This run uses the ASAP7 PDK with modified .lib files. The gates' delay, capacitance and power values were changed, so the results differ from those of the original ASAP7. The other PDK files (.lef, .gds, wire RC) are unchanged.

### config.mk
export PLATFORM = asap7
export DESIGN_NAME = exc_info_pipe
export DESIGN_NICKNAME = d
export VERILOG_FILES = /design/src/rtl/exc_pkg.sv /design/src/rtl/exc_pipe_stage.sv /design/src/rtl/exc_info_pipe.sv
export SDC_FILE = /design/constraint.sdc
export NUM_CORES = 1
export LEC_CHECK = 0
export BC_NLDM_LIB_FILES = /design/modified/asap7sc7p5t_AO_RVT_FF_nldm_211120.lib /design/modified/asap7sc7p5t_INVBUF_RVT_FF_nldm_220122.lib /design/modified/asap7sc7p5t_OA_RVT_FF_nldm_211120.lib /design/modified/asap7sc7p5t_SIMPLE_RVT_FF_nldm_211120.lib /design/modified/asap7sc7p5t_SEQ_RVT_FF_nldm_220123.lib
export BUFFER_PORTS_ARGS = -buffer_cell BUFx2_ASAP7_75t_R
export CORE_UTILIZATION = 55
export CORNER = BC
export DETAILED_ROUTE_END_ITERATION = 16
export HOLD_SLACK_MARGIN = 10.0
export PLACE_DENSITY = 0.84
export SYNTH_ARGS = -nofsm -noshare
export SYNTH_HDL_FRONTEND = slang
export SYNTH_SLANG_ARGS = --single-unit
### constraint.sdc
# times in ps, capacitances in fF
create_clock -name clk -period 280 [get_ports clk]
set_input_delay 56 -clock clk [delete_from_list [all_inputs] [get_ports clk]]
set_output_delay 56 -clock clk [all_outputs]
set_load 1 [all_outputs]
### src/rtl/exc_pkg.sv
// Shared definitions for the precise-exception pipeline: code width, MIPS ExcCode values
// and the default PCs used on reset and on exception entry.
package exc_pkg;

  localparam int EXC_W = 5;

  localparam logic [EXC_W-1:0] EXC_INT  = 5'd0;
  localparam logic [EXC_W-1:0] EXC_ADEL = 5'd4;
  localparam logic [EXC_W-1:0] EXC_ADES = 5'd5;
  localparam logic [EXC_W-1:0] EXC_RI   = 5'd10;
  localparam logic [EXC_W-1:0] EXC_OV   = 5'd12;

  localparam logic [31:0] DEF_RESET_PC = 32'h0000_3000;
  localparam logic [31:0] DEF_FLUSH_PC = 32'h0000_4180;

endpackage

### src/rtl/exc_pipe_stage.sv
// One pipeline boundary register for PC, BD flag, valid bit and the first exception code.
// Priority: reset > flush > stall (!en) > bubble > normal load.
module exc_pipe_stage #(
  parameter int              PC_W     = 32,
  parameter int              EXC_W    = 5,
  parameter logic [PC_W-1:0] RESET_PC = '0,
  parameter logic [PC_W-1:0] FLUSH_PC = '0
) (
  input  logic             clk,
  input  logic             reset,
  input  logic             flush,
  input  logic             en,
  input  logic             bubble,
  input  logic [PC_W-1:0]  src_pc,
  input  logic             src_bd,
  input  logic             src_valid,
  input  logic             src_exc_vld,
  input  logic [EXC_W-1:0] src_exc_code,
  input  logic             inj_vld,
  input  logic [EXC_W-1:0] inj_code,
  output logic [PC_W-1:0]  pc,
  output logic             bd,
  output logic             valid,
  output logic             exc_vld,
  output logic [EXC_W-1:0] exc_code
);

  always_ff @(posedge clk) begin
    if (reset) begin
      pc       <= RESET_PC;
      bd       <= 1'b0;
      valid    <= 1'b0;
      exc_vld  <= 1'b0;
      exc_code <= '0;
    end else if (flush) begin
      pc       <= FLUSH_PC;
      bd       <= 1'b0;
      valid    <= 1'b0;
      exc_vld  <= 1'b0;
      exc_code <= '0;
    end else if (en) begin
      // PC/BD always follow the source so an interrupt taken on a bubble reports the right EPC.
      pc <= src_pc;
      bd <= src_bd;
      if (bubble) begin
        valid   <= 1'b0;
        exc_vld <= 1'b0;
      end else begin
        valid    <= src_valid;
        exc_vld  <= src_exc_vld | (inj_vld & src_valid);
        exc_code <= src_exc_vld ? src_exc_code : (inj_vld ? inj_code : '0);
      end
    end
  end

endmodule

### src/rtl/exc_info_pipe.sv
// Chain of exc_pipe_stage registers carrying precise-exception state from decode to writeback.
// Stage 0 takes the pipeline inputs; stage i>0 takes the registered outputs of stage i-1.
module exc_info_pipe #(
  parameter int              NUM_STAGES = 3,
  parameter int              PC_W       = 32,
  parameter int              EXC_W      = exc_pkg::EXC_W,
  parameter logic [PC_W-1:0] RESET_PC   = PC_W'(exc_pkg::DEF_RESET_PC),
  parameter logic [PC_W-1:0] FLUSH_PC   = PC_W'(exc_pkg::DEF_FLUSH_PC)
) (
  input  logic                        clk,
  input  logic                        reset,
  input  logic                        flush,
  input  logic [NUM_STAGES-1:0]       en,
  input  logic [NUM_STAGES-1:0]       bubble,
  input  logic [PC_W-1:0]             pc_in,
  input  logic                        bd_in,
  input  logic                        valid_in,
  input  logic [NUM_STAGES-1:0]       inj_vld,
  input  logic [NUM_STAGES*EXC_W-1:0] inj_code,
  output logic [NUM_STAGES*PC_W-1:0]  pc_out,
  output logic [NUM_STAGES-1:0]       bd_out,
  output logic [NUM_STAGES-1:0]       valid_out,
  output logic [NUM_STAGES-1:0]       exc_vld,
  output logic [NUM_STAGES*EXC_W-1:0] exc_code
);

  for (genvar i = 0; i < NUM_STAGES; i++) begin : g_stage
    logic [PC_W-1:0]  s_pc;
    logic             s_bd;
    logic             s_valid;
    logic             s_exc_vld;
    logic [EXC_W-1:0] s_exc_code;

    if (i == 0) begin : g_src_in
      // New instructions enter with no exception; detection happens via inj_vld[0].
      assign s_pc       = pc_in;
      assign s_bd       = bd_in;
      assign s_valid    = valid_in;
      assign s_exc_vld  = 1'b0;
      assign s_exc_code = '0;
    end else begin : g_src_prev
      assign s_pc       = pc_out[(i-1)*PC_W +: PC_W];
      assign s_bd       = bd_out[i-1];
      assign s_valid    = valid_out[i-1];
      assign s_exc_vld  = exc_vld[i-1];
      assign s_exc_code = exc_code[(i-1)*EXC_W +: EXC_W];
    end

    exc_pipe_stage #(
      .PC_W     (PC_W),
      .EXC_W    (EXC_W),
      .RESET_PC (RESET_PC),
      .FLUSH_PC (FLUSH_PC)
    ) u_stage (
      .clk          (clk),
      .reset        (reset),
      .flush        (flush),
      .en           (en[i]),
      .bubble       (bubble[i]),
      .src_pc       (s_pc),
      .src_bd       (s_bd),
      .src_valid    (s_valid),
      .src_exc_vld  (s_exc_vld),
      .src_exc_code (s_exc_code),
      .inj_vld      (inj_vld[i]),
      .inj_code     (inj_code[i*EXC_W +: EXC_W]),
      .pc           (pc_out[i*PC_W +: PC_W]),
      .bd           (bd_out[i]),
      .valid        (valid_out[i]),
      .exc_vld      (exc_vld[i]),
      .exc_code     (exc_code[i*EXC_W +: EXC_W])
    );
  end

endmodule
### asap7_excerpts/config.mk
# From asap7/config.mk (excerpt)
# The design's config.mk overrides what is set with ?=.
export DONT_USE_CELLS          = *x1p*_ASAP7* *xp*_ASAP7*
export DONT_USE_CELLS          += SDF* ICG*
export MIN_ROUTING_LAYER       ?= M2
export MIN_CLK_ROUTING_LAYER   ?= M4
export MAX_ROUTING_LAYER       ?= M7
### asap7_excerpts/tech.lef
# From asap7/lef/asap7_tech_1x_201209.lef (excerpt)
LAYER M1
  TYPE ROUTING ;
  DIRECTION VERTICAL ;
  PITCH 0.036 ;
  WIDTH 0.018 ;
END M1
LAYER M2
  TYPE ROUTING ;
  DIRECTION HORIZONTAL ;
  WIDTH 0.018 ;
  PITCH 0.045 0.036 ;
END M2
LAYER M3
  TYPE ROUTING ;
  DIRECTION VERTICAL ;
  PITCH 0.036 ;
  WIDTH 0.018 ;
END M3
LAYER M4
  TYPE ROUTING ;
  DIRECTION HORIZONTAL ;
  PITCH 0.048 ;
  WIDTH 0.024 ;
END M4
LAYER M5
  TYPE ROUTING ;
  DIRECTION VERTICAL ;
  PITCH 0.048 ;
  WIDTH 0.024 ;
END M5
LAYER M6
  TYPE ROUTING ;
  DIRECTION HORIZONTAL ;
  PITCH 0.064 ;
  WIDTH 0.032 ;
END M6
LAYER M7
  TYPE ROUTING ;
  DIRECTION VERTICAL ;
  PITCH 0.064 ;
  WIDTH 0.032 ;
  TYPE ROUTING ;
  DIRECTION VERTICAL ;
END M7
# From asap7/lef/asap7sc7p5t_28_R_1x_220121a.lef (excerpt)
SITE asap7sc7p5t
  CLASS CORE ;
  SIZE 0.054 BY 0.270 ;
END asap7sc7p5t
### asap7_excerpts/setRC.tcl
# From asap7/setRC.tcl (excerpt)
# Resistance in kohm and capacitance in fF, per um of wire. Final timing uses extracted values instead.
set_layer_rc -layer M2 -resistance 4.62311E-02 -capacitance 1.84542E-01
set_layer_rc -layer M3 -resistance 3.63251E-02 -capacitance 1.53955E-01
set_layer_rc -layer M4 -resistance 2.03083E-02 -capacitance 1.89434E-01
set_layer_rc -layer M5 -resistance 1.93005E-02 -capacitance 1.71593E-01
set_layer_rc -layer M6 -resistance 1.18619E-02 -capacitance 1.76146E-01
set_layer_rc -layer M7 -resistance 1.25311E-02 -capacitance 1.47030E-01
set_wire_rc -signal -resistance 3.23151E-02 -capacitance 1.73323E-01
set_wire_rc -clock -resistance 5.13971E-02 -capacitance 1.44549E-01
### asap7_excerpts/modified/cells.lib
/* modified .lib (not the original values) */
/* An excerpt, not the whole library; the values are the modified ones that the flow read. It holds,
   for a selection of cell families, the type with the most instances after synthesis of run 1. It
   also covers part of the worst setup path after synthesis of run 1. Delay tables are given for
   some arcs of that path, cut to the rows and columns near its slews and loads. Where several
   tables fit an arc's edges, the slowest sets its delay; tables that set no delay on this path are
   left out. The other tables are samples, cut to their first index points. Units and nominal
   conditions, the same in each file, are given once. Other cells, attributes and tables are
   omitted. */
/* /design/modified/asap7sc7p5t_AO_RVT_FF_nldm_211120.lib (modified) */
library (asap7sc7p5t_AO_RVT_FF_nldm_211120) {
  delay_model : table_lookup;
  capacitive_load_unit (1,ff);
  leakage_power_unit : "1pW";
  time_unit : "1ps";
  voltage_unit : "1V";
  input_threshold_pct_fall : 50;
  input_threshold_pct_rise : 50;
  nom_voltage : 0.77;
  output_threshold_pct_fall : 50;
  output_threshold_pct_rise : 50;
  slew_lower_threshold_pct_fall : 10;
  slew_lower_threshold_pct_rise : 10;
  slew_upper_threshold_pct_fall : 90;
  slew_upper_threshold_pct_rise : 90;
  lu_table_template (delay_template_7x7_x1) {
    variable_1 : input_net_transition;
    variable_2 : total_output_net_capacitance;
  }
  cell (AO21x1_ASAP7_75t_R) {
    area : 0.08748;
    leakage_power () {
      value : 155.829;
    }
    pin (Y) {
      direction : output;
      function : "(A1 * A2) + (B)";
      timing () {
        related_pin : "A1";
        timing_sense : positive_unate;
        timing_type : combinational;
        cell_rise (delay_template_7x7_x1) {
          index_1 ("5, 10");
          index_2 ("0.72, 1.44");
          values ( \
            "13.0438, 15.4501", \
            "13.9726, 16.3828" \
          );
        }
      }
    }
    pin (A1) {
      direction : input;
      capacitance : 0.545607;
    }
    pin (A2) {
      direction : input;
      capacitance : 0.558072;
    }
    pin (B) {
      direction : input;
      capacitance : 0.558327;
    }
  }
}
/* /design/modified/asap7sc7p5t_INVBUF_RVT_FF_nldm_220122.lib (modified) */
library (asap7sc7p5t_INVBUF_RVT_FF_nldm_211120) {
  lu_table_template (delay_template_7x7_x1) {
    variable_1 : input_net_transition;
    variable_2 : total_output_net_capacitance;
  }
  cell (BUFx2_ASAP7_75t_R) {
    area : 0.0729;
    leakage_power () {
      value : 123.51;
    }
    pin (Y) {
      direction : output;
      function : "A";
    }
    pin (A) {
      direction : input;
      capacitance : 0.54819;
    }
  }
  cell (BUFx6f_ASAP7_75t_R) {
    area : 0.1458;
    pin (Y) {
      direction : output;
      function : "A";
      timing () {
        related_pin : "A";
        timing_sense : positive_unate;
        timing_type : combinational;
        cell_rise (delay_template_7x7_x1) {
          index_1 ("5, 10");
          index_2 ("2.88, 5.76");
          values ( \
            "8.2729, 9.52994", \
            "9.43885, 10.6895" \
          );
        }
      }
    }
    pin (A) {
      direction : input;
      capacitance : 1.2665;
    }
  }
  cell (INVx1_ASAP7_75t_R) {
    area : 0.04374;
    leakage_power () {
      value : 56.426;
    }
    pin (Y) {
      direction : output;
      function : "!A";
    }
    pin (A) {
      direction : input;
      capacitance : 0.574321;
    }
  }
  cell (INVx2_ASAP7_75t_R) {
    area : 0.05832;
    pin (Y) {
      direction : output;
      function : "!A";
      timing () {
        related_pin : "A";
        timing_sense : negative_unate;
        timing_type : combinational;
        cell_fall (delay_template_7x7_x1) {
          index_1 ("5, 10");
          index_2 ("1.44, 2.88");
          values ( \
            "5.72705, 7.94166", \
            "7.15379, 9.85633" \
          );
        }
      }
    }
    pin (A) {
      direction : input;
      capacitance : 1.10918;
    }
  }
}
/* /design/modified/asap7sc7p5t_OA_RVT_FF_nldm_211120.lib (modified) */
library (asap7sc7p5t_OA_RVT_FF_nldm_211120) {
  lu_table_template (delay_template_7x7_x1) {
    variable_1 : input_net_transition;
    variable_2 : total_output_net_capacitance;
  }
  power_lut_template (power_template_7x7_x1) {
    variable_1 : input_transition_time;
    variable_2 : total_output_net_capacitance;
  }
  cell (OA211x2_ASAP7_75t_R) {
    area : 0.11664;
    leakage_power () {
      value : 188.976;
    }
    pin (Y) {
      direction : output;
      function : "(A1 * B * C) + (A2 * B * C)";
      internal_power () {
        related_pin : "C";
        when : "(!A1 * A2 * B)";
        rise_power (power_template_7x7_x1) {
          index_1 ("5, 10, 20");
          index_2 ("1.44, 2.88");
          values ( \
            "0.208009, 0.213447", \
            "0.20608, 0.211334", \
            "0.203686, 0.208124" \
          );
        }
      }
    }
    pin (A1) {
      direction : input;
      capacitance : 0.443756;
    }
    pin (A2) {
      direction : input;
      capacitance : 0.467744;
    }
    pin (B) {
      direction : input;
      capacitance : 0.358354;
    }
    pin (C) {
      direction : input;
      capacitance : 0.366754;
    }
  }
  cell (OA21x2_ASAP7_75t_R) {
    area : 0.10206;
    pin (Y) {
      direction : output;
      function : "(A1 * B) + (A2 * B)";
      timing () {
        related_pin : "A2";
        timing_sense : positive_unate;
        timing_type : combinational;
        cell_rise (delay_template_7x7_x1) {
          index_1 ("20, 40, 80");
          index_2 ("1.44, 2.88");
          values ( \
            "25.694, 29.0621", \
            "30.6546, 34.1106", \
            "37.2252, 40.7384" \
          );
        }
      }
    }
    pin (A1) {
      direction : input;
      capacitance : 0.507053;
    }
    pin (A2) {
      direction : input;
      capacitance : 0.531762;
    }
    pin (B) {
      direction : input;
      capacitance : 0.521783;
    }
  }
  cell (OAI22x1_ASAP7_75t_R) {
    area : 0.1458;
    pin (Y) {
      direction : output;
      function : "(!A1 * !A2) + (!B1 * !B2)";
      timing () {
        related_pin : "B1";
        timing_sense : negative_unate;
        timing_type : combinational;
        when : "(A1 * A2 * !B2)";
        cell_rise (delay_template_7x7_x1) {
          index_1 ("5, 10, 20");
          index_2 ("0.72, 1.44, 2.88");
          values ( \
            "12.0753, 14.5612, 19.4933", \
            "13.6378, 16.1372, 21.0946", \
            "16.3376, 19.1058, 24.181" \
          );
        }
      }
    }
    pin (A1) {
      direction : input;
      capacitance : 0.982065;
    }
    pin (A2) {
      direction : input;
      capacitance : 1.09486;
    }
    pin (B1) {
      direction : input;
      capacitance : 0.9056;
    }
    pin (B2) {
      direction : input;
      capacitance : 1.02439;
    }
  }
}
/* /design/modified/asap7sc7p5t_SIMPLE_RVT_FF_nldm_211120.lib (modified) */
library (asap7sc7p5t_SIMPLE_RVT_FF_nldm_250407) {
  lu_table_template (delay_template_7x7) {
    variable_1 : input_net_transition;
    variable_2 : total_output_net_capacitance;
  }
  power_lut_template (power_template_7x7) {
    variable_1 : input_transition_time;
    variable_2 : total_output_net_capacitance;
  }
  cell (AND2x2_ASAP7_75t_R) {
    area : 0.08748;
    cell_leakage_power : 124.29;
    leakage_power () {
      value : 124.29;
    }
    pin (Y) {
      direction : output;
      function : "(A * B)";
      timing () {
        related_pin : "A";
        timing_sense : positive_unate;
        timing_type : combinational;
        cell_rise (delay_template_7x7) {
          index_1 ("5, 10");
          index_2 ("1.44, 2.88");
          values ( \
            "12.1676, 14.2511", \
            "12.9798, 15.0613" \
          );
        }
      }
    }
    pin (A) {
      direction : input;
      capacitance : 0.412835;
    }
    pin (B) {
      direction : input;
      capacitance : 0.421218;
    }
  }
  cell (NAND2x1_ASAP7_75t_R) {
    area : 0.08748;
    cell_leakage_power : 102.232;
    leakage_power () {
      value : 102.232;
    }
    pin (Y) {
      direction : output;
      function : "(!A) + (!B)";
      timing () {
        related_pin : "A";
        timing_sense : negative_unate;
        timing_type : combinational;
        cell_rise (delay_template_7x7) {
          index_1 ("5, 10");
          index_2 ("0.72, 1.44");
          values ( \
            "7.67739, 9.65963", \
            "9.30004, 11.2941" \
          );
        }
      }
      internal_power () {
        related_pin : "B";
        rise_power (power_template_7x7) {
          index_1 ("5, 10");
          index_2 ("0.72, 1.44, 2.88");
          values ( \
            "0.186474, 0.203877, 0.219799", \
            "0.170076, 0.185174, 0.202735" \
          );
        }
      }
    }
    pin (A) {
      direction : input;
      capacitance : 0.884764;
    }
    pin (B) {
      direction : input;
      capacitance : 0.886051;
    }
  }
  cell (NOR2x1_ASAP7_75t_R) {
    area : 0.08748;
    cell_leakage_power : 84.4061;
    leakage_power () {
      value : 84.4061;
    }
    pin (Y) {
      direction : output;
      function : "(!A * !B)";
      timing () {
        related_pin : "A";
        timing_sense : negative_unate;
        timing_type : combinational;
        cell_rise (delay_template_7x7) {
          index_1 ("5, 10");
          index_2 ("0.72, 1.44");
          values ( \
            "8.51189, 10.8817", \
            "10.0408, 12.4863" \
          );
        }
      }
    }
    pin (A) {
      direction : input;
      capacitance : 1.11123;
    }
    pin (B) {
      direction : input;
      capacitance : 1.12627;
    }
  }
  cell (OR3x2_ASAP7_75t_R) {
    area : 0.10206;
    cell_leakage_power : 237.587;
    leakage_power () {
      value : 237.587;
    }
    pin (Y) {
      direction : output;
      function : "(A) + (B) + (C)";
      timing () {
        related_pin : "A";
        timing_sense : positive_unate;
        timing_type : combinational;
        cell_fall (delay_template_7x7) {
          index_1 ("5, 10");
          index_2 ("2.88, 5.76, 11.52");
          values ( \
            "25.1443, 29.7774, 37.5511", \
            "26.3303, 30.9651, 38.7385" \
          );
        }
      }
    }
    pin (A) {
      direction : input;
      capacitance : 0.621842;
    }
    pin (B) {
      direction : input;
      capacitance : 0.582477;
    }
    pin (C) {
      direction : input;
      capacitance : 0.611238;
    }
  }
}
/* /design/modified/asap7sc7p5t_SEQ_RVT_FF_nldm_220123.lib (modified) */
library (asap7sc7p5t_SEQ_RVT_FF_nldm_220123) {
  lu_table_template (delay_template_7x7) {
    variable_1 : input_net_transition;
    variable_2 : total_output_net_capacitance;
  }
  power_lut_template (passive_power_template_7x1) {
    variable_1 : input_transition_time;
  }
  cell (DFFHQNx1_ASAP7_75t_R) {
    area : 0.2916;
    leakage_power () {
      value : 224.54;
    }
    pin (QN) {
      direction : output;
      function : "IQN";
      timing () {
        related_pin : "CLK";
        timing_sense : non_unate;
        timing_type : rising_edge;
        cell_rise (delay_template_7x7) {
          index_1 ("5, 10, 20");
          index_2 ("0.72, 1.44");
          values ( \
            "37.4679, 41.1657", \
            "39.2139, 42.8674", \
            "42.0598, 45.7598" \
          );
        }
      }
    }
    pin (CLK) {
      direction : input;
      capacitance : 0.574211;
      internal_power () {
        when : "(!D * !QN)";
        fall_power (passive_power_template_7x1) {
          index_1 ("5, 10, 20");
          values ( \
            "0.70804, 0.702325, 0.697238" \
          );
        }
      }
    }
    pin (D) {
      direction : input;
      capacitance : 0.683485;
    }
    ff (IQN,IQNN) {
      clocked_on : "CLK";
      next_state : "!D";
    }
  }
}
# results with the modified .lib
Yosys cells after proc, flatten, opt, wreduce, memory -nomap -nowiden
Cells that the tools add are included.
- register bits: 120
- bits of input ports: 61
- output and inout port bits: 120
- logic and storage cells: 50
- muxes and demuxes: 17
- bitwise gates (word level): 8
- reduce and logical (&&, ||, !) cells: 7
- operator list (kind ; count):
    15-bit 2-to-1 mux ; 6
    5-bit 2-to-1 mux ; 5
    1-bit 2-to-1 mux ; 6
    2-bit AND reduction ; 3
    2-bit nonzero test ; 3
    1-bit AND ; 3
    1-bit inverter ; 3
    1-bit OR ; 2
    2-bit OR reduction ; 1

Longest topological paths before layout
Gate-level depths: netlist of run 1.
- depth in word-level cells: 3
- gate-level depth with buffers: 6
- mapped depth without buffers: 4

Modules after synthesis
Synthesis of run 1 repeated with hierarchy kept, for this count alone.
- cells, all modules: 763
- area, all modules: 86.430 um^2
- by module, submodules not included (module ; instances ; cells an instance ; area each (um^2) ; seq. area each (um^2)):
    exc_pipe_stage ; 3 ; 252 ; 28.650 ; 11.664
    exc_info_pipe ; 1 ; 7 ; 0.481 ; 0.000

Least setup slack after synthesis of run 1
OpenSTA, ideal clock, no wires.
- path kind: input-to-reg
- start point: in en[2]
- end point: reg g_stage[2].u_stage.exc_code[0]
- setup time: 17.0 ps
- arrival: 136.7 ps
- required time: 263.0 ps
- setup slack: 126.2 ps
- stages on the path: 5
- path buffers: 1
- path through: BUFx6f INVx2 OR3x2 OAI22x1 OA21x2
- longest elaborated chain between the ends: 1
- ends and longest elaborated chain (item ; line ; text):
    start, declared ; exc_info_pipe.sv:13 ; input logic [NUM_STAGES-1:0] en,
    2-bit AND reduction (no source line) ; n/a ;
    end signal, assigned ; exc_pipe_stage.sv:51 ; exc_code <= src_exc_vld ? src_exc_code : (inj_vld ? inj_code : '0);
    end, declared ; exc_pipe_stage.sv:25 ; output logic [EXC_W-1:0] exc_code
No other way between the ends.
A chain may end at the register's enable or synchronous reset.

Worst setup path in the final report of run 1
- start point: reg g_stage[0].u_stage.exc_vld
- end point: out exc_vld[0]
- RTL lines (item ; line ; text):
    start, declared ; exc_pipe_stage.sv:24 ; output logic exc_vld,
    start signal, assigned ; exc_pipe_stage.sv:50 ; exc_vld <= src_exc_vld | (inj_vld & src_valid);
    end, declared ; exc_info_pipe.sv:23 ; output logic [NUM_STAGES-1:0] exc_vld,
No word-level cell between the ends.

Cells and area after synthesis of run 1, for the excerpt's cell types
- cells by type (library cell ; count ; area (um^2)):
    INVx1 ; 123 ; 5.380
    DFFHQNx1 ; 120 ; 34.992
    NAND2x1 ; 91 ; 7.961
    BUFx2 ; 90 ; 6.561
    OA211x2 ; 88 ; 10.264
    OA21x2 ; 31 ; 3.164
    AO21x1 ; 17 ; 1.487
    AND2x2 ; 15 ; 1.312
    NOR2x1 ; 12 ; 1.050
    BUFx6f ; 7 ; 1.021
    OAI22x1 ; 6 ; 0.875
    INVx2 ; 2 ; 0.117
    OR3x2 ; 1 ; 0.102
    types not in the excerpt (9) ; 58 ; 5.526
    all cells ; 661 ; 79.811

Worst setup path after synthesis of run 1, arc by arc
OpenSTA, ideal clock, no wires.
- path kind: input-to-reg
- arrival at the input port: 56.0 ps
- arcs (library cell ; pins ; edge in and out ; slew at the input (ps) ; fanout ; load (fF) ; arc delay (ps) ; arrival at the output (ps)):
    BUFx6f ; A -> Y ; rise -> rise ; 0.0 ; 7 ; 4.60 ; 7.9 ; 63.9
    INVx2 ; A -> Y ; rise -> fall ; 5.9 ; 2 ; 0.99 ; 5.2 ; 69.1
    OR3x2 ; A -> Y ; fall -> fall ; 5.3 ; 5 ; 4.53 ; 27.9 ; 97.0
    OAI22x1 ; B1 -> Y ; fall -> rise ; 18.0 ; 1 ; 0.53 ; 15.1 ; 112.1
    OA21x2 ; A2 -> Y ; rise -> rise ; 23.1 ; 1 ; 0.68 ; 24.7 ; 136.7
- arrival: 136.7 ps
- required time: 263.0 ps
- setup slack: 126.2 ps

# results with the modified .lib
==> metrics.md, run 1 <==
| Metric | Value |
|---|---|
| Core box area | `142.4 sq um` |
| Post-Route Skew | `between 3 and 4 ps` |
| Fin area | `91.40 sq um` |
| HP Class | `primary input to flip-flop` |
| CTS clk-pin slew, worst paths | `around 8.7 ps` |
| Initial Util | `0.5604` |
| Worst path max stage delay | `49 ps` |
| CP max stage cell | `DFFHQNx1` |
| Buffers on Ports | `180` |
| Clock Path Buffers | `2` |
| Pwr dens | `15,660 mW/mm^2` |
| Max VDD drop | `~4.6 mV` |
| Htree depth | `4` |
| Sw Ratio | `0.2859` |
| CP Max Fanout | `6` |
| Routed len/inst | `1.750 um` |
| Dpl cells | `around 800` |
| Post-route setup slack | `89.15 ps` |
| WP data required | `224 ps` |
| Gr ovfl total | `0` |
| Status | `finished, final reports clean` |
| DR vias | `5,366` |
| Clock Tree Root | `BUFx4` |
| Sequential Power Share | `0.471` |
| Max-cap viol count | `0` |
| Chip Height | `between 10 and 15 um` |
| Placed cell area | `85.53 sq um` |
| Setup CP Type | `flip-flop to output pin` |
| Min Clock Period, post-route | `190.9 ps` |
| Max Freq | `5240 MHz` |
| Post-synth cell types | `22` |
| Sequential element share of the synthesized area | `0.4384` |
| M2 Wirelength | `a little under 500 um` |
| Via density | `roughly 6.4` |
| Setup TNS | `0 ps` |
| Max_slew headroom | `0.7292` |
| M3 WL post-DR | `~710 um` |
| Resized Gates After CTS | `0` |
| Vias in the first global route | `5,223` |
| Num rows | `44` |
| Hpwl dp | `1108 um` |
| Synth Register Bits | `120` |
| Final hold violation count | `0` |
| Net Switching | `a little over 0.4 mW` |
| Largest net degree at the start of global routing | `45` |
| Final core utilization | `0.6418` |
| Clock Power Share | `0.427` |
| CP Capture Type | `output pin` |
| Critical-path cell list | `INVx1 -> BUFx2` |
| Final Instance Count excl. Fillers | `about 840` |
| Worst-Skew Late Latency | `between 40 and 50 ps` |
| Element type at the critical path start | `flip-flop` |
| GPL Wtd Cong | `0.5878` |
| NumNets Final | `796` |
| DRC viols | `0` |
| CTS sink count | `120` |
| Final setup violating endpoints | `0` |
| Num CTS Buffers | `17` |
| Routed length on M4 | `170 um` |
| Yosys warning count | `1` |
| Pre-antenna DRT Iters | `2` |
| Routed wire length | `1463 um` |
| Synthesized area | `79.81 sq um` |
| Ant diodes | `0` |
| Post-Synthesis Cells | `661` |
| Gate power share | `0.102` |
| Drt initial violations | `142` |
| Pre-CTS setup slack | `~69 ps` |
| DRT antenna net count | `0` |
| Leak pwr | `slightly below 90 nW` |
| Commonest non-fill, non-tap cells in the layout | `180 x BUFx2, 123 x INVx1, 120 x DFFHQNx1, 91 x NAND2x1, 88 x OA211x2` |
| Post-CTS Setup Inserts | `0` |
| Tcrit/Tclk final | `0.6816` |
| Hold bufs inserted after CTS | `0` |
| Full die area | `197.3 sq um` |
| Internal | `1.022 mW` |
| Worst EP arrival | `approximately 130 ps` |
| Area growth, synth to finish | `14.52%` |
| Mean Syn Cell Area | `0.1207 sq um` |
| Share of layout cells above drive strength 1 | `0.4759` |
| CTS tree | `done` |
| Die width | `14.05 um` |
| Total GRT Usage | `0.09239` |
| RSZ-0062 raised after global routing | `false` |
| First-pass GRT wire length | `2323 um` |
| Most common cell after layout, fill and taps aside | `BUFx2` |
| Syn_nets | `around 720` |
| Worst Tran Pin Value | `86.65 ps` |
| I/O pin cnt | `between 150 and 200` |
| Max-slew violations | `0` |
[cell type report]
| type | count | area [sq um] |
|---|---|---|
| flip-flops and latches | 120 | 34.99 |
| clock buffers | 17 | 3.368 |
| multi-input cells | 285 | 28.77 |
| fillers | 748 | 51.02 |
| clock inverters | 15 | 2.508 |
| inverters | 126 | 5.584 |
| repair buffers | 185 | 13.62 |
| well taps | 88 | 2.566 |
[power by group through the flow]
stage	registers [mW]	logic [mW]	clock network, mW
CTS	0.676	0.146	0.618
global placement	0.689	0.144	0
finish	0.675	0.146	0.611
global route	0.675	0.155	0.638
floorplan	0.687	0.120	0
detailed placement	0.689	0.146	0
[per-layer routing]
metal | track usage | vias to the layer above | part of all wire
M1 | - | 2157 | -
M2 | 0.1722 | 2772 | 0.33
M3 | 0.1818 | 322 | 0.48
M4 | 0.05423 | 115 | 0.12
M5 | 0.04646 | 0 | 0.068
M6 | 0 | 0 | 0
M7 | 0 | - | 0
[path summary, 6_finish.rpt]
path                                     to                  startpoint  slack [ps]  depth (start not counted)
max reg2reg  g_stage[2].u_stage.exc_code[2]  g_stage[1].u_stage.exc_vld         134                          3
min               g_stage[0].u_stage.pc[12]                       reset          30                          2
max                              exc_vld[0]  g_stage[0].u_stage.exc_vld          89                          2
min reg2reg      g_stage[2].u_stage.exc_vld  g_stage[2].u_stage.exc_vld          60                          3
[Yosys cell counts]
| master | n | area (sq um) |
|---|---|---|
| AOI21x1 | 5 | 0.5832 |
| BUFx3 | 33 | 2.887 |
| OAI22x1 | 6 | 0.8748 |
| AO21x1 | 17 | 1.487 |
| INVx4 | 1 | 0.08748 |
| AO32x1 | 1 | 0.1166 |
| NOR2x2 | 1 | 0.1458 |
| AO221x1 | 1 | 0.1458 |
| AND4x1 | 5 | 0.5103 |
| OA211x2 | 88 | 10.26 |
| AND3x1 | 9 | 0.7873 |
| BUFx6f | 7 | 1.021 |
| NOR2x1 | 12 | 1.050 |
| OA21x2 | 31 | 3.164 |
| BUFx2 | 90 | 6.561 |
| AND2x2 | 15 | 1.312 |
| INVx2 | 2 | 0.1166 |
| NAND2x1 | 91 | 7.961 |
| OR3x2 | 1 | 0.1021 |
| AO22x1 | 2 | 0.2624 |
| DFFHQNx1 | 120 | 34.99 |
| INVx1 | 123 | 5.380 |
[worst max-delay path, delay by kind of cell, from the launching register on]
family	cells	cell delay, ps
buffers and inverters	2	42
flip-flops	1	49
[cells by family after synthesis]
group                  count (synthesis)  share of synthesized area
AOI/OAI and AO/OA                    151                     0.2117
buffers and inverters                256                     0.2011
DFF                                  120                     0.4384
and+or+nand+nor                      134                     0.1487
[stage by stage]
| stage | hold slack [ps] | total power [mW] |
|---|---|---|
| global route | 27.65 | 1.469 |
| finish | 30.37 | 1.432 |
| CTS | 29.28 | 1.440 |
| floorplan | 56.80 | 0.8070 |
| global placement | 59.64 | 0.8324 |
| detailed placement | 59.83 | 0.8351 |
[flip-flops by register name, indices dropped and copies added, names as in the netlist]
name and cells:
g_stage.u_stage.pc 96, g_stage.u_stage.exc_code 15, g_stage.u_stage.bd 3, g_stage.u_stage.exc_vld 3, g_stage.u_stage.valid 3
(Power assumes the default switching activity.)
==> inputs of run 2 (changes only) <==
Settings changed: CORE_UTILIZATION 55 to 53, PLACE_DENSITY 0.84 to 0.82.
Clock period 280 ps to 190 ps, I/O delays scaled along.
# results with the modified .lib
==> run 2 against run 1 <==
Compared with the run above:
- worst hold slack lost 14 ps
- sequential power grew 48%
- via count shrank 0.28%
- utilization shrank 3.0 points
- total power grew 42%
- largest power group unchanged
==> metrics.md, run 2 (synthesis gave the netlist of run 1 again) <==
| Metric | Value |
|---|---|
| Status | `finished, final reports clean` |
| DRC viols | `0` |
| HP Class | `primary input to flip-flop` |
| CTS sink count | `120` |
| DRT antenna net count | `0` |
| DR vias | `5,351` |
| Clock Tree Root | `BUFx4` |
| Min Clock Period, post-route | `169.0 ps` |
| Largest regs | `g_stage.u_stage.pc (96), g_stage.u_stage.exc_code (15)` |
| Core box area | `148.3 sq um` |
| Post-route setup slack | `21.00 ps` |
| Vias in the first global route | `5,306` |
| Worst Tran Pin Value | `a little over 60 ps` |
| Hpwl dp | `1125 um` |
| Pre-CTS setup slack | `around 31 ps` |
| Most flops, register | `g_stage.u_stage.pc` |
| Buffers on Ports | `180` |
| Post-Route Skew | `3.518 ps` |
| Worst hold start | `valid_in` |
| Final setup violating endpoints | `0` |
| Routed wire length | `~1500 um` |
| Initial Util | `0.5382` |
| Commonest non-fill, non-tap cells in the layout | `181 x BUFx2, 126 x INVx1, 120 x DFFHQNx1, 91 x NAND2x1, 88 x OA211x2` |
| Worst reg2reg path startpoint | `g_stage[1].u_stage.exc_vld` |
| Setup CP Type | `flip-flop to output pin` |
| Die width | `14.27 um` |
| First-pass GRT wire length | `~2400 um` |
| Drt initial violations | `140` |
| Most common cell after layout, fill and taps aside | `BUFx2` |
| I/O pin cnt | `181` |
| Final core utilization | `0.6114` |
| CP Max Fanout | `6` |
| WP data required | `152 ps` |
| Num rows | `45` |
| Setup TNS | `0 ps` |
| RSZ-0062 raised after global routing | `false` |
| Tot Pwr | `2.036 mW` |
| Total GRT Usage | `0.08959` |
| Max-cap viol count | `0` |
| CTS clk-pin slew, worst paths | `8 ps` |
| Max-slew violations | `0` |
| Routed len/inst | `roughly 1.7 um` |
| Max_slew headroom | `0.8082` |
| CTS tree | `done` |
| Full die area | `203.7 sq um` |
| Element type at the critical path start | `flip-flop` |
| Ant diodes | `0` |
| Resized Gates After CTS | `0` |
| Clock Path Buffers | `2` |
| Max VDD drop | `5.424 mV` |
| Leak pwr | `slightly below 90 nW` |
| Num CTS Buffers | `17` |
| Htree depth | `4` |
| GPL Wtd Cong | `0.5817` |
| Pre-antenna DRT Iters | `4` |
| Setup crit start | `g_stage[0].u_stage.exc_vld` |
| Gr ovfl total | `0` |
| Final hold violation count | `0` |
| Via density | `approximately 6.3` |
| Max reg flops | `96` |
| CP Capture Type | `output pin` |
| NumNets Final | `802` |
| Max Freq | `5917 MHz` |
| Area growth, synth to finish | `13.59%` |
| Reg2reg setup slack | `~57 ps` |
| Worst EP arrival | `131 ps` |
| Tcrit/Tclk final | `0.8895` |
| Worst-Skew Late Latency | `44 ps` |
| Chip Height | `around 14 um` |
| Largest net degree at the start of global routing | `65` |
| Share of layout cells above drive strength 1 | `0.4761` |
| Pwr dens | `22,460 mW/mm^2` |
-- run 2: cell count changes in the layout (fill, tap and decap cells not counted) --
cell,previous run,this run
CKINVDCx5p33,5,0
INVx5,6,1
INVx3,2,6
BUFx6f,1,4
INVx1,123,126
BUFx3,4,6
INVx2,3,5
BUFx2,180,181
INVx4,2,3
-- run 2: worst paths after layout --
check | end | cells after the start
setup reg to reg | g_stage[2].u_stage.exc_code[3] | 4
hold / removal | g_stage[0].u_stage.valid | 3
setup / recovery | exc_vld[0] | 2
hold reg to reg | g_stage[1].u_stage.exc_vld | 3
-- run 2: cell type report --
type	instances	area, sq um
clock inverters	15	1.021
inverters	126	5.584
flip-flops and latches	120	34.99
repair buffers	191	14.30
well taps	90	2.624
multi-input cells	285	28.77
fillers	807	57.62
clock buffers	17	3.368
-- run 2: per-stage QoR --
stage | instances | area, sq um | hold slack [ps]
floorplan | 661 | 79.81 | 49.26
global placement | 811 | 86.20 | 55.18
detailed placement | 811 | 86.20 | 55.11
CTS | 844 | 90.66 | 14.32
global route | 844 | 90.66 | 14.48
finish | 844 | 90.66 | 16.61
-- run 2: what timing repair did --
item | 4_1_cts | 5_1_grt
setup buffers | 0 | 0
hold endpoints to repair | 1 | 0
hold buffers | 1 | 0
-- run 2: power by group --
| part | switching, mW | total [mW] | internal (mW) |
|---|---|---|---|
| sequential | 0.0232 | 0.996 | 0.973 |
| clock | 0.412 | 0.822 | 0.410 |
| combinational | 0.113 | 0.218 | 0.105 |
-- run 2: worst max-delay path, cell delays in order, from the launching register on --
cell and delay, ps:
DFFHQNx1 49, INVx1 25, BUFx2 14
-- run 2: routing by layer --
layer  up-vias  GRT usage  wire [um]
M7           -          0          0
M6           0          0          0
M5           0    0.04942        106
M4         123    0.04723        150
M3         329     0.1714        690
M2        2730     0.1734        527
M1        2169          -          -
==> inputs of run 3 (changes only) <==
==> constraint.sdc (replaced) <==
# times in ps, capacitances in fF
create_clock -name clk -period 190 [get_ports clk]
set_input_delay 19 -clock clk [delete_from_list [all_inputs] [get_ports clk]]
set_output_delay 19 -clock clk [all_outputs]
set_load 1 [all_outputs]
# results with the modified .lib
==> run 3 against run 2 <==
Compared with the run above:
- via count increased by 11%
- setup slack improved by 19 ps
- total power rose by 2.1%
- utilization up 5.0 points
- sequential power is essentially flat
- largest cell class unchanged
- combinational power is 18% higher
- cell count up 12%
- critical path type unchanged
- die area unchanged
- routed wire length increased by 11%
- count of clock-buffer cells in the layout unchanged
==> metrics.md, run 3 (synthesis gave the netlist of run 1 again) <==
| Metric | Value |
|---|---|
| Clock Path Buffers | `2` |
| Leak pwr | `94.08 nW` |
| Num rows | `45` |
| HP Class | `primary input to flip-flop` |
| Most flops, register | `g_stage.u_stage.pc` |
| Min-Delay Path Depth | `4` |
| CTS tree | `done` |
| Drt initial violations | `107` |
| M2 Wirelength | `559 um` |
| Worst Tran Pin Value | `approximately 120 ps` |
| Final setup violating endpoints | `0` |
| Cells on worst reg2reg path | `3` |
| Routed length on M4 | `171 um` |
| Area of the multi-input gates | `~29 sq um` |
| Full die area | `roughly 200 sq um` |
| Hold bufs inserted after CTS | `105` |
| NumNets Final | `around 900` |
| Largest net degree at the start of global routing | `106` |
| WP data required | `171 ps` |
| Commonest non-fill, non-tap cells in the layout | `286 x BUFx2, 127 x INVx1, 120 x DFFHQNx1, 91 x NAND2x1, 88 x OA211x2` |
| Fillers | `approximately 700` |
| I/O pin cnt | `~180` |
| Element type at the critical path start | `flip-flop` |
| Max Freq | `6654 MHz` |
| Ant diodes | `0` |
| Via density | `6.296` |
| Resized Gates After CTS | `0` |
| Max reg flops | `96` |
| Min Clock Period, post-route | `between 150 and 200 ps` |
| Initial Util | `0.5382` |
| DRT antenna net count | `0` |
| Max-cap viol count | `0` |
| CP Depth | `2` |
| Pre-antenna DRT Iters | `4` |
| Final hold violation count | `0` |
| Hpwl dp | `roughly 1100 um` |
| Delay-heaviest family, CP | `flip-flops` |
| Total GRT Usage | `0.09842` |
| Max_slew headroom | `0.6194` |
| Core box area | `148.3 sq um` |
| Worst path buffer plus inverter count | `2` |
| CP Max Fanout | `8` |
| M3 WL post-DR | `793 um` |
| DRC viols | `0` |
| Max VDD drop | `8.199 mV` |
| CTS clk-pin slew, worst paths | `~7.6 ps` |
| Max-slew violations | `0` |
| Gr ovfl total | `0` |
| Vias in the first global route | `between 5,000 and 6,000` |
| Num CTS Buffers | `17` |
| Worst-Skew Late Latency | `43 ps` |
| Post-CTS Setup Inserts | `0` |
| CTS sink count | `120` |
| Htree depth | `4` |
| First-pass GRT wire length | `2624 um` |
| Status | `finished, final reports clean` |
| Largest regs | `g_stage.u_stage.pc (96), g_stage.u_stage.exc_code (15)` |
| Setup CP Type | `flip-flop to output pin` |
| Setup TNS | `0 ps` |
| Most common cell after layout, fill and taps aside | `BUFx2` |
| Final core utilization | `0.6617` |
| Clock Tree Root | `BUFx4` |
| CP max stage cell | `DFFHQNx1` |
| Routed len/inst | `1.724 um` |
| Buffers on Ports | `180` |
| Post-Route Skew | `2.397 ps` |
| Area growth, synth to finish | `22.93%` |
| Share of layout cells above drive strength 1 | `0.5368` |
| FF+latch area | `around 35 sq um` |
| Top sig layer | `M5` |
| Worst EP arrival | `131 ps` |
| Die width | `14.27 um` |
| GPL Wtd Cong | `0.5800` |
| Routed wire length | `around 1600 um` |
| Pwr dens | `21,180 mW/mm^2` |
| Worst path max stage delay | `55 ps` |
| Chip Height | `roughly 14 um` |
| RSZ-0062 raised after global routing | `false` |
| Critical-path cell list | `INVx1 -> BUFx2` |
| CP Capture Type | `output pin` |
| DR vias | `a little under 6,000` |
| Tcrit/Tclk final | `0.7910` |
run 3: power breakdown:
part | leakage, nW | switching, mW | internal [mW]
sequential | 29.0 | 0.0235 | 0.973
clock | 5.68 | 0.415 | 0.409
combinational | 59.4 | 0.126 | 0.131
run 3: cell type report:
class                      instances  share of cell area
inverter                         126             0.05692
timing repair buffer             292              0.2196
clock buffer                      17             0.03433
tap                               90             0.02675
clock inverter                    15             0.01248
multi-input combinational        285              0.2932
sequential                       120              0.3567
run 3: through the flow:
stage | cell area, sq um | power, mW | cells | hold slack, ps | setup WS [ps]
3_5_place_dp | 85.79 | 1.232 | 807 | 38.60 | 41.50
2_1_floorplan | 79.81 | 1.189 | 661 | 30.26 | 47.08
5_1_grt | 98.11 | 2.132 | 945 | 10.07 | 32.59
3_3_place_gp | 85.79 | 1.228 | 807 | 37.85 | 43.61
6_report | 98.11 | 2.078 | 945 | 12.40 | 39.72
4_1_cts | 98.04 | 2.084 | 944 | 10.18 | 39.12
run 3: per-layer routing:
| layer | up-vias | track usage |
|---|---|---|
| M4 | 135 | 0.04685 |
| M3 | 379 | 0.2005 |
| M6 | 0 | 0 |
| M5 | 0 | 0.04783 |
| M1 | 2371 | - |
| M7 | - | 0 |
| M2 | 3065 | 0.1862 |
run 3: path summary, 6_finish.rpt:
check                             start                        endpoint  slack [ps]
max          g_stage[1].u_stage.exc_vld                      exc_vld[1]          40
min                          inj_vld[2]      g_stage[2].u_stage.exc_vld          12
min reg2reg  g_stage[2].u_stage.exc_vld      g_stage[2].u_stage.exc_vld          60
max reg2reg  g_stage[1].u_stage.exc_vld  g_stage[2].u_stage.exc_code[3]          45
run 3: worst reg2reg max path, stage delays in order, from the launching register on:
cell	delay, ps
DFFHQNx1	55
OR3x2	38
OAI22x1	17
OA21x2	26
